===== config.mk =====
export PLATFORM = asap7
export DESIGN_NAME = reaction_session_ctrl_flat
export DESIGN_NICKNAME = d
export VERILOG_FILES = /design/src/rtl/reaction_session_if.sv /design/src/rtl/reaction_session_ctrl.sv /design/src/flat_wrapper.sv
export SDC_FILE = /design/constraint.sdc
export NUM_CORES = 1
export LEC_CHECK = 0
export BUFFER_PORTS_ARGS = -buffer_cell BUFx3_ASAP7_75t_R
export CORE_MARGIN = 1.5
export CORE_UTILIZATION = 40
export CORNER = BC
export DETAILED_ROUTE_END_ITERATION = 8
export SYNTH_ARGS = -nofsm -noshare
export SYNTH_HDL_FRONTEND = slang
export SYNTH_SLANG_ARGS = --single-unit

===== constraint.sdc =====
# times in ps, capacitances in fF
create_clock -name clk -period 510 [get_ports clk]
set_clock_uncertainty 10 [all_clocks]
set_input_delay 51 -clock clk [delete_from_list [all_inputs] [get_ports clk]]
set_output_delay 51 -clock clk [all_outputs]
set_load 1 [all_outputs]

===== src/rtl/reaction_session_if.sv =====
// Handshake bundle between the reaction-time session controller and the board:
// button/tick/LFSR inputs in, LED and display-path outputs back.
interface reaction_session_if;
    logic        start;
    logic        stop;
    logic        tick_ms;
    logic [3:0]  rnd;
    logic        led;
    logic [15:0] value;
    logic [1:0]  disp_mode;
    logic [3:0]  trial;
    logic [15:0] best;
    logic        done;

    modport master (
        output start, stop, tick_ms, rnd,
        input  led, value, disp_mode, trial, best, done
    );

    modport slave (
        input  start, stop, tick_ms, rnd,
        output led, value, disp_mode, trial, best, done
    );
endinterface


===== src/rtl/reaction_session_ctrl.sv =====
// Multi-trial reaction-time session sequencer: random pre-delay, BCD ms timing, best tracking.
// Optional macro RT_INPUT_SYNC_EN adds two-flop synchronizers on start/stop.
module reaction_session_ctrl #(
    parameter int TRIALS        = 4,
    parameter int MIN_DELAY_MS  = 2000,
    parameter int DELAY_STEP_MS = 500,
    parameter int HOLD_MS       = 1500,
    parameter int TIMEOUT_MS    = 1000
) (
    input  logic              clk,
    input  logic              reset,
    reaction_session_if.slave bus
);

    localparam logic [15:0] TIMEOUT_BCD = {4'((TIMEOUT_MS / 1000) % 10), 4'((TIMEOUT_MS / 100) % 10),
                                           4'((TIMEOUT_MS / 10) % 10),   4'(TIMEOUT_MS % 10)};

    typedef enum logic [2:0] {IDLE, WAIT, MEASURE, SHOW, FAULT, SUMMARY} state_t;

    state_t      state;
    logic        start_in, stop_in, start_q, stop_q, start_e, stop_e;
    logic [19:0] cnt, delay, cnt_nxt, delay_new;
    logic [15:0] value_r, best_r, value_inc;
    logic [1:0]  mode_r;
    logic [3:0]  trial_r;
    logic        led_r, done_r;

`ifdef RT_INPUT_SYNC_EN
    logic [1:0] start_sync, stop_sync;

    always_ff @(posedge clk or posedge reset) begin
        if (reset) begin
            start_sync <= '0;
            stop_sync  <= '0;
        end else begin
            start_sync <= {start_sync[0], bus.start};
            stop_sync  <= {stop_sync[0], bus.stop};
        end
    end

    assign start_in = start_sync[1];
    assign stop_in  = stop_sync[1];
`else
    assign start_in = bus.start;
    assign stop_in  = bus.stop;
`endif

    function automatic logic [15:0] bcd_inc(input logic [15:0] v);
        logic [15:0] r;
        logic        c;
        r = v;
        c = 1'b1;
        for (int i = 0; i < 4; i++) begin
            if (c) begin
                if (r[i*4 +: 4] == 4'd9) r[i*4 +: 4] = 4'd0;
                else begin
                    r[i*4 +: 4] = r[i*4 +: 4] + 4'd1;
                    c = 1'b0;
                end
            end
        end
        return r;
    endfunction

    assign start_e   = start_in & ~start_q;
    assign stop_e    = stop_in & ~stop_q;
    assign cnt_nxt   = cnt + 20'd1;
    assign delay_new = 20'(MIN_DELAY_MS) + 20'(bus.rnd) * 20'(DELAY_STEP_MS);
    assign value_inc = bcd_inc(value_r);

    always_ff @(posedge clk or posedge reset) begin
        if (reset) begin
            state   <= IDLE;
            led_r   <= 1'b1;
            value_r <= 16'h0000;
            mode_r  <= 2'd2;
            trial_r <= 4'd0;
            best_r  <= 16'h9999;
            done_r  <= 1'b0;
            cnt     <= '0;
            delay   <= '0;
            start_q <= 1'b0;
            stop_q  <= 1'b0;
        end else begin
            start_q <= start_in;
            stop_q  <= stop_in;
            case (state)
                IDLE: if (start_e) begin
                    trial_r <= 4'd0;
                    best_r  <= 16'h9999;
                    delay   <= delay_new;
                    cnt     <= '0;
                    mode_r  <= 2'd0;
                    state   <= WAIT;
                end
                WAIT: if (stop_e) begin
                    value_r <= 16'h9999;
                    mode_r  <= 2'd3;
                    state   <= FAULT;
                end else if (bus.tick_ms) begin
                    cnt <= cnt_nxt;
                    if (cnt_nxt == delay) begin
                        led_r   <= 1'b0;
                        value_r <= 16'h0000;
                        mode_r  <= 2'd1;
                        state   <= MEASURE;
                    end
                end
                // Stop beats a coincident tick, so a stop on the timeout tick scores TIMEOUT-1.
                MEASURE: if (stop_e) begin
                    led_r <= 1'b1;
                    cnt   <= '0;
                    if (value_r < best_r) best_r <= value_r;
                    state <= SHOW;
                end else if (bus.tick_ms) begin
                    if (value_inc == TIMEOUT_BCD) begin
                        value_r <= TIMEOUT_BCD;
                        led_r   <= 1'b1;
                        mode_r  <= 2'd3;
                        state   <= FAULT;
                    end else begin
                        value_r <= value_inc;
                    end
                end
                SHOW: if (bus.tick_ms) begin
                    cnt <= cnt_nxt;
                    if (cnt_nxt == 20'(HOLD_MS)) begin
                        if (trial_r == 4'(TRIALS - 1)) begin
                            value_r <= best_r;
                            done_r  <= 1'b1;
                            state   <= SUMMARY;
                        end else begin
                            trial_r <= trial_r + 4'd1;
                            delay   <= delay_new;
                            cnt     <= '0;
                            mode_r  <= 2'd0;
                            state   <= WAIT;
                        end
                    end
                end
                FAULT, SUMMARY: if (start_e) begin
                    mode_r <= 2'd2;
                    done_r <= 1'b0;
                    state  <= IDLE;
                end
                default: state <= IDLE;
            endcase
        end
    end

    assign bus.led       = led_r;
    assign bus.value     = value_r;
    assign bus.disp_mode = mode_r;
    assign bus.trial     = trial_r;
    assign bus.best      = best_r;
    assign bus.done      = done_r;

endmodule


===== src/flat_wrapper.sv =====
// flat-port wrapper written by rule: the top's interface ports become plain ports
module reaction_session_ctrl_flat 
#(
    parameter int TRIALS        = 4,
    parameter int MIN_DELAY_MS  = 2000,
    parameter int DELAY_STEP_MS = 500,
    parameter int HOLD_MS       = 1500,
    parameter int TIMEOUT_MS    = 1000
)
  (clk, reset, bus_start, bus_stop, bus_tick_ms, bus_rnd, bus_led, bus_value, bus_disp_mode, bus_trial, bus_best, bus_done);
  reaction_session_if bus_i ();
  input  logic clk;
  input  logic reset;
  input wire logic [$bits(bus_i.start)-1:0] bus_start;
  input wire logic [$bits(bus_i.stop)-1:0] bus_stop;
  input wire logic [$bits(bus_i.tick_ms)-1:0] bus_tick_ms;
  input wire logic [$bits(bus_i.rnd)-1:0] bus_rnd;
  output wire logic [$bits(bus_i.led)-1:0] bus_led;
  output wire logic [$bits(bus_i.value)-1:0] bus_value;
  output wire logic [$bits(bus_i.disp_mode)-1:0] bus_disp_mode;
  output wire logic [$bits(bus_i.trial)-1:0] bus_trial;
  output wire logic [$bits(bus_i.best)-1:0] bus_best;
  output wire logic [$bits(bus_i.done)-1:0] bus_done;
  assign bus_i.start = bus_start;
  assign bus_i.stop = bus_stop;
  assign bus_i.tick_ms = bus_tick_ms;
  assign bus_i.rnd = bus_rnd;
  assign bus_led = bus_i.led;
  assign bus_value = bus_i.value;
  assign bus_disp_mode = bus_i.disp_mode;
  assign bus_trial = bus_i.trial;
  assign bus_best = bus_i.best;
  assign bus_done = bus_i.done;
  reaction_session_ctrl #(.TRIALS(TRIALS), .MIN_DELAY_MS(MIN_DELAY_MS), .DELAY_STEP_MS(DELAY_STEP_MS), .HOLD_MS(HOLD_MS), .TIMEOUT_MS(TIMEOUT_MS)) u_core (.clk(clk), .reset(reset), .bus(bus_i));
endmodule

==> results of run 1 <==
==> worst reg2reg max path: stages (launching register included) <==
cell and delay, ps:
DFFASRHQNx1 67, OR4x1 56, OR4x1 53, OR5x1 49
OA21x2 24, OR5x1 35, NAND2x2 15, NAND3x1 44
AO221x1 47, OA21x2 13
==> layout by cell type (no fill, tap or decap), types with 2 or more instances in the layout <==
master / Yosys / layout
OR2x2: 7 / 7
BUFx4: 0 / 9
AOI22x1: 2 / 2
NOR2x1: 19 / 19
BUFx3: 6 / 52
NOR3x1: 2 / 2
AO22x1: 8 / 8
OA21x2: 49 / 49
AND4x1: 12 / 12
AOI21x1: 17 / 17
XOR2x2: 6 / 6
AND3x1: 28 / 28
OR4x1: 22 / 22
AOI221x1: 2 / 2
OR3x1: 38 / 38
AO221x1: 5 / 5
AO21x1: 46 / 46
AND3x4: 2 / 2
AO31x2: 2 / 2
AOI211x1: 2 / 2
MAJx2: 4 / 4
TIEHIx1: 1 / 77
OA211x2: 17 / 17
XNOR2x2: 17 / 17
OR5x1: 10 / 10
NAND3x1: 7 / 7
NAND2x1: 50 / 50
INVx1: 69 / 68
OAI22x1: 3 / 3
AND2x2: 18 / 18
BUFx2: 37 / 5
OAI21x1: 23 / 23
BUFx12: 0 / 4
DFFASRHQNx1: 77 / 77
AO32x1: 11 / 11
OA22x2: 2 / 2
AND5x1: 2 / 2
==> cell type report <==
cell class / instances / area [µm²] / share of cell area, %
inverter: 69 / 3.03 / 3.30
clock buffer: 15 / 2.10 / 2.28
clock inverter: 1 / 0.0729 / 0.0792
timing repair buffer: 56 / 4.84 / 5.26
multi-input combinational: 436 / 46.4 / 50.4
sequential: 77 / 29.2 / 31.7
tap: 104 / 3.03 / 3.30
tie: 77 / 3.37 / 3.66
==> final timing paths <==
kind,start,to,cells past startpoint
min in group asynchronous,reset,u_core.bus.value[3],2
max in group asynchronous,reset,u_core.bus.best[15],3
worst max register to register,u_core.cnt[2],u_core.bus.value[2],9
worst min register to register,u_core.bus.trial[1],u_core.bus.trial[1],1
worst min-delay path,bus_rnd[0],u_core.delay[2],2
worst max-delay path,u_core.cnt[2],u_core.bus.value[2],9
==> cells by family (layout without fill, tap and decap cells) <==
logic type	count (synthesis)	after routing
and+or+nand+nor	219	219
AOI/OAI and AO/OA	190	190
buffers and inverters	119	141
DFF	77	77
xor gates and xnor gates	23	23
adders and majority gates	4	4
other	1	77
==> power by group through the flow <==
stage / Sequential (mW) / Combinational [mW] / Clock, mW
floorplan: 0.350 / 0.832 / 0
global placement: 0.414 / 0.861 / 0
detailed placement: 0.416 / 0.869 / 0
CTS: 0.410 / 0.871 / 0.190
global route: 0.418 / 0.910 / 0.198
finish: 0.412 / 0.872 / 0.188
==> flip-flops by register name, summed over array words and instances, names as in the netlist, 2 cells and up <==
register,cells
u_core.bus.best,16
u_core.bus.disp_mode,2
u_core.bus.trial,4
u_core.bus.value,16
u_core.cnt,20
u_core.delay,12
u_core.state,3
==> through the flow <==
stage	worst slack, ps	cell area [µm²]
4_1_cts	102	91.9
3_5_place_dp	106	89.6
3_3_place_gp	112	89.6
5_1_grt	86.2	92.0
2_1_floorplan	172	86.2
6_report	92.3	92.0
==> layer usage <==
layer / track usage (%) / wire length, µm / share of wire [%] / up-vias
M1: - / - / - / 2341
M2: 18.6 / 770 / 42 / 3673
M3: 13.6 / 885 / 48 / 368
M4: 1.82 / 165 / 8.9 / 42
M5: 1.40 / 25 / 1.4 / 0
M6: 0 / 0 / 0 / 0
M7: 0 / 0 / 0 / -
==> flow_metrics.tcl, run 1 <==
set metrics [dict create \
    outcome "finished, final reports clean" \
    cellLeakagePower_nw 48.7 \
    synth_warnings 1 \
    final.period_utilization_pct 81.9 \
    crit_path_top_delay_cell "DFFASRHQNx1" \
    synth-xor-area-share_pct 4.45 \
    post_cts_resized 0 \
    start_util_pct 41.1 \
    synth.distinct_cells 39 \
    hp-class "input port to register" \
    p_comb_share_pct 59.2 \
    num_io_pins 49 \
    route.detailed.drc 0 \
    crit_fanout 17 \
    fmax_ghz 2.39 \
    cts_max_level 3 \
    async_flop_share_pct 100 \
    grt_pass1_wl_mm 2.87 \
    synth_comb_area_leader "compound AO/OA/AOI/OAI gates" \
    hold_violations 0 \
    rows 52 \
    routabilityCongestion 0.571 \
    cp_top_family "simple AND/OR/NAND/NOR gates" \
    cts_hold_buf 2 \
    die_w_um 17.4 \
    power_mw 1.47 \
    cts_setup_buffers 0 \
    whs_ps 11.9 \
    dr_total_vias 6424 \
    rsz0062_at_grt "no" \
    ys_top_cells_by_count "DFFASRHQNx1 (77), INVx1 (69), NAND2x1 (50)" \
    critPathBufInv 0 \
    grt_overflow 0 \
    yosysTopAreaCell "DFFASRHQNx1" \
    start_kind "register" \
    worst_path_largest_cell_delay_ps 67 \
    worstPathRequired_ps 543 \
    timing.slew.headroom_pct 51.0 \
    seqPwrFrac_pct 28.0 \
    power_density_mw_per_mm2 16000 \
    dp_cells 815 \
    internal-power_mw 0.825 \
    grt_use_total_pct 7.27 \
    drive_above_1_share_pct 27.4 \
    dp_hpwl_mm 1.31 \
    clkPwrFrac_pct 12.8 \
    synth_seq_cells 77 \
    final_core_utilization_pct 45.6 \
    r2r_slack_ps 92 \
    synth_compound_area_share_pct 25.6 \
    switching_share_pct 44.0 \
    period_minus_slack_ps 418 \
    first_iter_violations 214 \
    die_y_um 17.4 \
    arrival_ps 451 \
    drt-vias-per-instance 7.69 \
    cts_made_buffers 9 \
    grt_pass1_vias 5532 \
    seq_area_frac_synth_pct 35.2 \
    endpoint_kind "register" \
    path_clk_slew_ps 18 \
    cap_viol_max_count 0 \
    setup_tns_ps 0 \
    clock_sinks 77 \
    num_antenna_cells 0 \
    synth_top_area_share_pct 35.2 \
    worst_pin_slew_ps 157 \
    peakVddDrop_v 0.00428 \
    grt_max_degree 43 \
    switching_power_mw 0.647 \
    synth_area_leaders "DFFASRHQNx1 (35%), OA21x2 (6.0%), NAND2x1 (5.3%), AO21x1 (4.9%), OR3x1 (4.0%)" \
    drt_pre_antenna_iters 3 \
    yosys.area_share.simple_pct 25.3 \
    synth_area_um2 82.9 \
    setup_violations 0 \
    cts-root-buf "BUFx4" \
    dieArea_um2 303 \
    tritoncts "done" \
    nFillCells 1027 \
    nNetsFinal 735 \
    yosysMostFrequentCell "DFFASRHQNx1" \
    drt-total-wl_mm 1.85 \
    avgRoutedWirePerCell_um 2.21 \
    synth_cells 633 \
    final_cells 835 \
    setup.worst_path.class "register to register" \
    avgSynthCellArea_um2 0.131 \
    drv_slew 0 \
    clockBufferDepth 2 \
    clk_latency_ps 49 \
    yosys.area_share.adder_pct 0.633 \
    ant_nets 0 \
    io_buffers 48 \
    cp_cell_sequence "OR4x1 -> OR4x1 -> OR5x1 -> OA21x2 -> OR5x1 -> NAND2x2 -> NAND3x1 -> AO221x1 -> OA21x2" \
    synth_top_flop_cell "DFFASRHQNx1" \
    core_um2 202 \
    area_growth_pct 11.0 \
]
Power figures use the tool's default switching activity.
==> inputs of run 2 (changes only) <==
--- a/config.mk
+++ b/config.mk
@@ -5,6 +5,7 @@
 export SDC_FILE = /design/constraint.sdc
 export NUM_CORES = 1
 export LEC_CHECK = 0
+export ABC_AREA = 1
 export BUFFER_PORTS_ARGS = -buffer_cell BUFx3_ASAP7_75t_R
 export CORE_MARGIN = 1.5
 export CORE_UTILIZATION = 40
==> constraint.sdc (replaced) <==
# times in ps, capacitances in fF
create_clock -name clk -period 380 [get_ports clk]
set_clock_uncertainty 10 [all_clocks]
set_input_delay 38 -clock clk [delete_from_list [all_inputs] [get_ports clk]]
set_output_delay 38 -clock clk [all_outputs]
set_load 1 [all_outputs]
==> run 2 against run 1 <==
Combinational power rose by 71%. Register-to-register slack got worse by 70 ps. Via count rose by 14%. Worst setup slack got worse by 70 ps. Design area rose by 22%. Core utilization fell by 0.26 points. Synthesized cell count rose by 28%. Die area rose by 18%. Hold slack got worse by 9.6 ps. Sequential share of layout area fell by 5.8 points. Global-route usage rose by 0.10 points. Critical path type unchanged. Highest routed layer unchanged.
==> flow_metrics.tcl, run 2 <==
set metrics [dict create \
    avgSynthCellArea_um2 0.124 \
    synth_top_area_share_pct 28.9 \
    synth_area_um2 101 \
    fmax_ghz 2.80 \
    peakVddDrop_v 0.00646 \
    path_clk_slew_ps 19 \
    cts_max_level 3 \
    clk_latency_ps 49 \
    top_register "u_core.cnt" \
    avgRoutedWirePerCell_um 2.04 \
    final.period_utilization_pct 94.1 \
    ant_nets 0 \
    synth_area_leaders "DFFASRHQNx1 (29%), OAI21x1 (9.8%), NAND2x1 (9.6%), NOR2x1 (9.3%), NAND3x1 (5.7%)" \
    ys_top_cells_by_count "INVx1 (113), NAND2x1 (111), NOR2x1 (107)" \
    start_util_pct 40.7 \
    switching_share_pct 51.7 \
    setup_tns_ps 0 \
    clkPwrFrac_pct 9.1 \
    io_buffers 48 \
    worst_slack_ps 22.3 \
    seqPwrFrac_pct 23.9 \
    drt_pre_antenna_iters 4 \
    drt-total-wl_mm 2.16 \
    timing.slew.headroom_pct 42.6 \
    die_y_um 18.9 \
    cellLeakagePower_nw 58.9 \
    core_um2 248 \
    start_kind "register" \
    synth_top_flop_cell "DFFASRHQNx1" \
    tritoncts "done" \
    seq_area_frac_synth_pct 28.9 \
    synth_seq_cells 77 \
    grt_use_total_pct 7.37 \
    use_m2_pct 19.2 \
    drive_above_1_share_pct 19.8 \
    drv_slew 0 \
    setup_violations 0 \
    grt_pass1_vias 6417 \
    design_area_um2 112 \
    power_density_mw_per_mm2 19800 \
    arrival_ps 382 \
    num_io_pins 49 \
    yosysTopAreaCell "DFFASRHQNx1" \
    yosysMostFrequentCell "INVx1" \
    final_core_utilization_pct 45.4 \
    whs_ps 2.27 \
    postPlaceCellArea_um2 110 \
    cts-root-buf "BUFx4" \
    r2r_slack_ps 22 \
    rows 58 \
    period_minus_slack_ps 358 \
    drt-vias-per-instance 6.91 \
    worst_pin_slew_ps 184 \
    power_mw 2.22 \
    area_growth_pct 11.4 \
    cts_setup_buffers 0 \
    die_w_um 18.9 \
    cts_made_buffers 9 \
    worstPathRequired_ps 404 \
    synth_cells 811 \
    hp-class "input port to register" \
    internal-power_mw 1.07 \
    nNetsFinal 946 \
    p_comb_share_pct 67.0 \
    hold_violations 0 \
    outcome "finished, final reports clean" \
    first_iter_violations 151 \
    synth.distinct_cells 39 \
    grt_pass1_wl_mm 3.44 \
    dr_total_vias 7292 \
    num_antenna_cells 0 \
    setup.worst_path.class "register to register" \
    final_cell_mix "INVx1 (112), NAND2x1 (111), NOR2x1 (107)" \
    final_cells 1056 \
    largest_register_ffs 20 \
    clock_sinks 77 \
    dp_hpwl_mm 1.63 \
    grt_max_degree 48 \
    routabilityCongestion 0.564 \
    route.detailed.drc 0 \
    final_common_cell "INVx1" \
    use_m4_pct 1.51 \
    grt_overflow 0 \
    endpoint_kind "register" \
    switching_power_mw 1.15 \
    clockBufferDepth 2 \
    synth_warnings 1 \
    dp_slack_ps 25.7 \
    use_m3_pct 13.6 \
    async_flop_share_pct 100 \
    crit_fanout 27 \
    cap_viol_max_count 0 \
    top_usage_layer "M2" \
    dp_cells 1032 \
    rsz0062_at_grt "no" \
    dieArea_um2 356 \
]
## run 2: changes by cell type after synthesis, sizes merged, moves of 26 or more
cell,previous run,this run
NOR2,19,112
NAND2,51,121
OAI21,23,85
INV,69,128
OA21,49,10
OR3,38,1
NAND3,7,37
AOI21,17,43
## run 2: area by class of cell
| class | instances | area, µm² |
|---|---|---|
| Multi-Input combinational cell | 569 | 62.5 |
| Tie cell | 77 | 3.37 |
| Tap cell | 116 | 3.38 |
| Sequential cell | 77 | 29.2 |
| Clock inverter | 1 | 0.0729 |
| Fill cell | 1310 | 135 |
| Clock buffer | 13 | 1.47 |
| Timing Repair Buffer | 75 | 6.53 |
| Inverter | 128 | 5.93 |
## run 2: cells by family (layout without fill, tap and decap cells)
logic type / Yosys count / count (layout) / synth area share [%]
compound gates: 198 / 198 / 22.4
xor+xnor: 28 / 28 / 4.45
fa+ha+maj: 2 / 2 / 0.260
buf+inv: 164 / 217 / 9.12
flops: 77 / 77 / 28.9
other cells: 1 / 77 / 0.0434
simple gates: 341 / 341 / 34.8
## run 2: critical path: stages, from the launching register on
cell         delay [ps]
DFFASRHQNx1          60
NOR2x2               24
NAND2x2              22
NOR2x2               24
NAND2x2              26
XOR2x2               30
NAND2x1              16
NOR3x1               14
AOI21x1              23
NOR2x2               23
NAND2x2              12
BUFx6f               23
NAND2x1              13
OAI21x1               7
## run 2: repair_timing
item / in CTS / in global routing
endpoints found under the hold margin: 7 / 1
hold buffers: 9 / 1
resized for setup: 0 / 0
## run 2: power by group through the flow
stage	Clock, mW	Combinational [mW]	Sequential [mW]
6_report	0.201	1.49	0.533
5_1_grt	0.213	1.57	0.541
4_1_cts	0.204	1.50	0.533
3_5_place_dp	0	1.49	0.541
3_3_place_gp	0	1.49	0.541
2_1_floorplan	0	1.31	0.504
## run 2: path summary, 6_finish.rpt
kind | start | end | depth (start not counted)
worst max-delay path | u_core.cnt[0] | u_core.bus.trial[1] | 13
worst min-delay path | bus_rnd[2] | u_core.delay[6] | 3
worst max register to register | u_core.cnt[0] | u_core.bus.trial[1] | 13
worst min register to register | u_core.bus.done | u_core.bus.done | 1
max in group asynchronous | reset | u_core.cnt[11] | 3
min in group asynchronous | reset | u_core.bus.best[1] | 2
## run 2: routing by layer
| metal | share of wire [%] | wire, µm | up-vias |
|---|---|---|---|
| M6 | 0 | 0 | 0 |
| M4 | 8.6 | 186 | 43 |
| M7 | 0 | 0 | - |
| M5 | 1.8 | 39 | 0 |
| M1 | - | - | 2779 |
| M3 | 46 | 992 | 380 |
| M2 | 44 | 939 | 4090 |
==> inputs of run 3 (changes only) <==
--- a/config.mk
+++ b/config.mk
@@ -5,12 +5,13 @@
 export SDC_FILE = /design/constraint.sdc
 export NUM_CORES = 1
 export LEC_CHECK = 0
-export ABC_AREA = 1
 export BUFFER_PORTS_ARGS = -buffer_cell BUFx3_ASAP7_75t_R
 export CORE_MARGIN = 1.5
 export CORE_UTILIZATION = 40
 export CORNER = BC
+export CTS_CLUSTER_SIZE = 28
 export DETAILED_ROUTE_END_ITERATION = 8
+export SETUP_SLACK_MARGIN = 40.0
 export SYNTH_ARGS = -nofsm -noshare
 export SYNTH_HDL_FRONTEND = slang
 export SYNTH_SLANG_ARGS = --single-unit
==> run 3 against run 2 <==
Design area down 16%. Sequential cell count unchanged. Critical path depth down 3. Highest routed layer unchanged. Critical endpoint is now u_core.bus.value[8]. Clock-buffer cell count decreased by 2. Maximum frequency grew 7.0%. Critical path type unchanged. Clock power fell by 2%. Register-to-register slack improved by 23 ps. Die area shrank 15%. First-iteration DRC count up 37%.
==> flow_metrics.tcl, run 3 (same netlist as run 1, synthesis figures left out) <==
set metrics [dict create \
    final_common_cell "BUFx3" \
    ant_nets 0 \
    dp_cells 840 \
    avgRoutedWirePerCell_um 2.17 \
    drive_above_1_share_pct 31.5 \
    reg2reg_depth 10 \
    clockBufferDepth 2 \
    setup.worst_path.class "register to register" \
    start_kind "register" \
    r2r_slack_ps 46 \
    drt-total-wl_mm 1.89 \
    nFillCells 1048 \
    maxUsedRoutingLayer "M5" \
    rsz0062_at_grt "no" \
    dr_total_vias 6622 \
    grt_use_total_pct 7.54 \
    drt-vias-per-instance 7.59 \
    routabilityCongestion 0.575 \
    die_w_um 17.4 \
    tritoncts "done" \
    setup_violations 0 \
    drv_slew 0 \
    area_growth_pct 14.6 \
    timing.slew.headroom_pct 56.1 \
    cellLeakagePower_nw 52.5 \
    final_cell_mix "BUFx3 (83), DFFASRHQNx1 (77), TIEHIx1 (77)" \
    top_register "u_core.cnt" \
    clk_latency_ps 49 \
    hp-start "bus_rnd[3]" \
    setup_tns_ps 0 \
    num_io_pins 49 \
    path_clk_slew_ps 20 \
    power_density_mw_per_mm2 21000 \
    grt_pass1_wl_mm 2.97 \
    cts_made_buffers 9 \
    reg2reg_to "u_core.bus.value[8]" \
    holdPathEnd "u_core.delay[7]" \
    grt_max_degree 37 \
    final_core_utilization_pct 47.1 \
    core_um2 202 \
    cts_max_level 3 \
    cap_viol_max_count 0 \
    hold-path-cell-count 3 \
    worstPathRequired_ps 414 \
    wl_m2_um 778 \
    clock_sinks 77 \
    grt_overflow 0 \
    hp-class "input port to register" \
    fmax_ghz 2.99 \
    m3WireLength_um 883 \
    final.period_utilization_pct 88.0 \
    io_buffers 48 \
    drt_pre_antenna_iters 4 \
    arrival_ps 368 \
    whs_ps 5.67 \
    crit_fanout 12 \
    num_antenna_cells 0 \
    cts-root-buf "BUFx4" \
    nNetsFinal 773 \
    peakVddDrop_v 0.00413 \
    route.detailed.drc 0 \
    first_iter_violations 207 \
    grt_pass1_vias 5693 \
    period_minus_slack_ps 334 \
    outcome "finished, final reports clean" \
    rows 52 \
    largest_register_ffs 20 \
    r2r-start "u_core.cnt[12]" \
    endpoint_kind "register" \
    hold_violations 0 \
    die_y_um 17.4 \
    dr_wl_m4_um 193 \
    final_cells 873 \
    start_util_pct 41.1 \
    dp_hpwl_mm 1.39 \
    worst_pin_slew_ps 140 \
    dieArea_um2 303 \
]
==> run 3: worst max path at each step <==
stage | from | to | slack (ps)
after floorplan | u_core.cnt[6] | u_core.bus.value[14] | 42
after global placement | u_core.cnt[7] | u_core.bus.value[8] | 32
after detailed placement | u_core.cnt[7] | u_core.bus.value[8] | 29
after CTS | u_core.cnt[7] | u_core.bus.value[8] | 41
after global routing | u_core.cnt[0] | u_core.bus.value[8] | 40
final | u_core.cnt[12] | u_core.bus.value[8] | 46
==> run 3: where the power goes <==
part           total (mW)  leakage, nW  switching (mW)  internal [mW]
clock               0.197         1.19           0.117         0.0799
combinational        1.26         42.7           0.641          0.618
sequential          0.542         8.64           0.143          0.400
total                2.00         52.5           0.901           1.10
==> run 3: through the flow <==
step	cell area [µm²]	worst slack (ps)	total power [mW]
after floorplan	86.2	42.2	1.59
after global placement	91.8	31.9	1.76
after detailed placement	91.8	29.4	1.77
after CTS	94.1	40.5	1.98
after global routing	95.0	39.8	2.08
final	95.0	45.8	2.00
==> run 3: layer usage <==
metal,track usage [%],up-vias
M1,-,2416
M2,19.2,3708
M3,14.2,450
M4,1.69,48
M5,1.79,0
M6,0,0
M7,0,-
==> run 3: cell type report <==
cell class,instances,area [µm²],area share [%]
multi-input combinational,436,46.6,49.1
tie,77,3.37,3.55
clock inverter,5,0.423,0.445
timing repair buffer,94,8.15,8.58
sequential,77,29.2,30.7
tap,104,3.03,3.19
clock buffer,11,1.17,1.23
inverter,69,3.03,3.19
==> run 3: critical path: stages, from the launching register on <==
cell and delay, ps:
DFFASRHQNx1 71, OR2x2 25, OR4x1 30, OR5x1 43, OA21x2 23, OR5x1 35
NAND2x2 18, NAND3x2 18, BUFx4f 23, AO21x1 17, AO21x1 14
==> run 3: timing repair <==
item | 4_1_cts | 5_1_grt
hold endpoints to repair | 4 | 2
hold buffers | 8 | 1
pin swaps | 0 | 5
setup buffers | 0 | 8
endpoints found under the setup margin | 8 | 15
gates resized for setup | 2 | 4
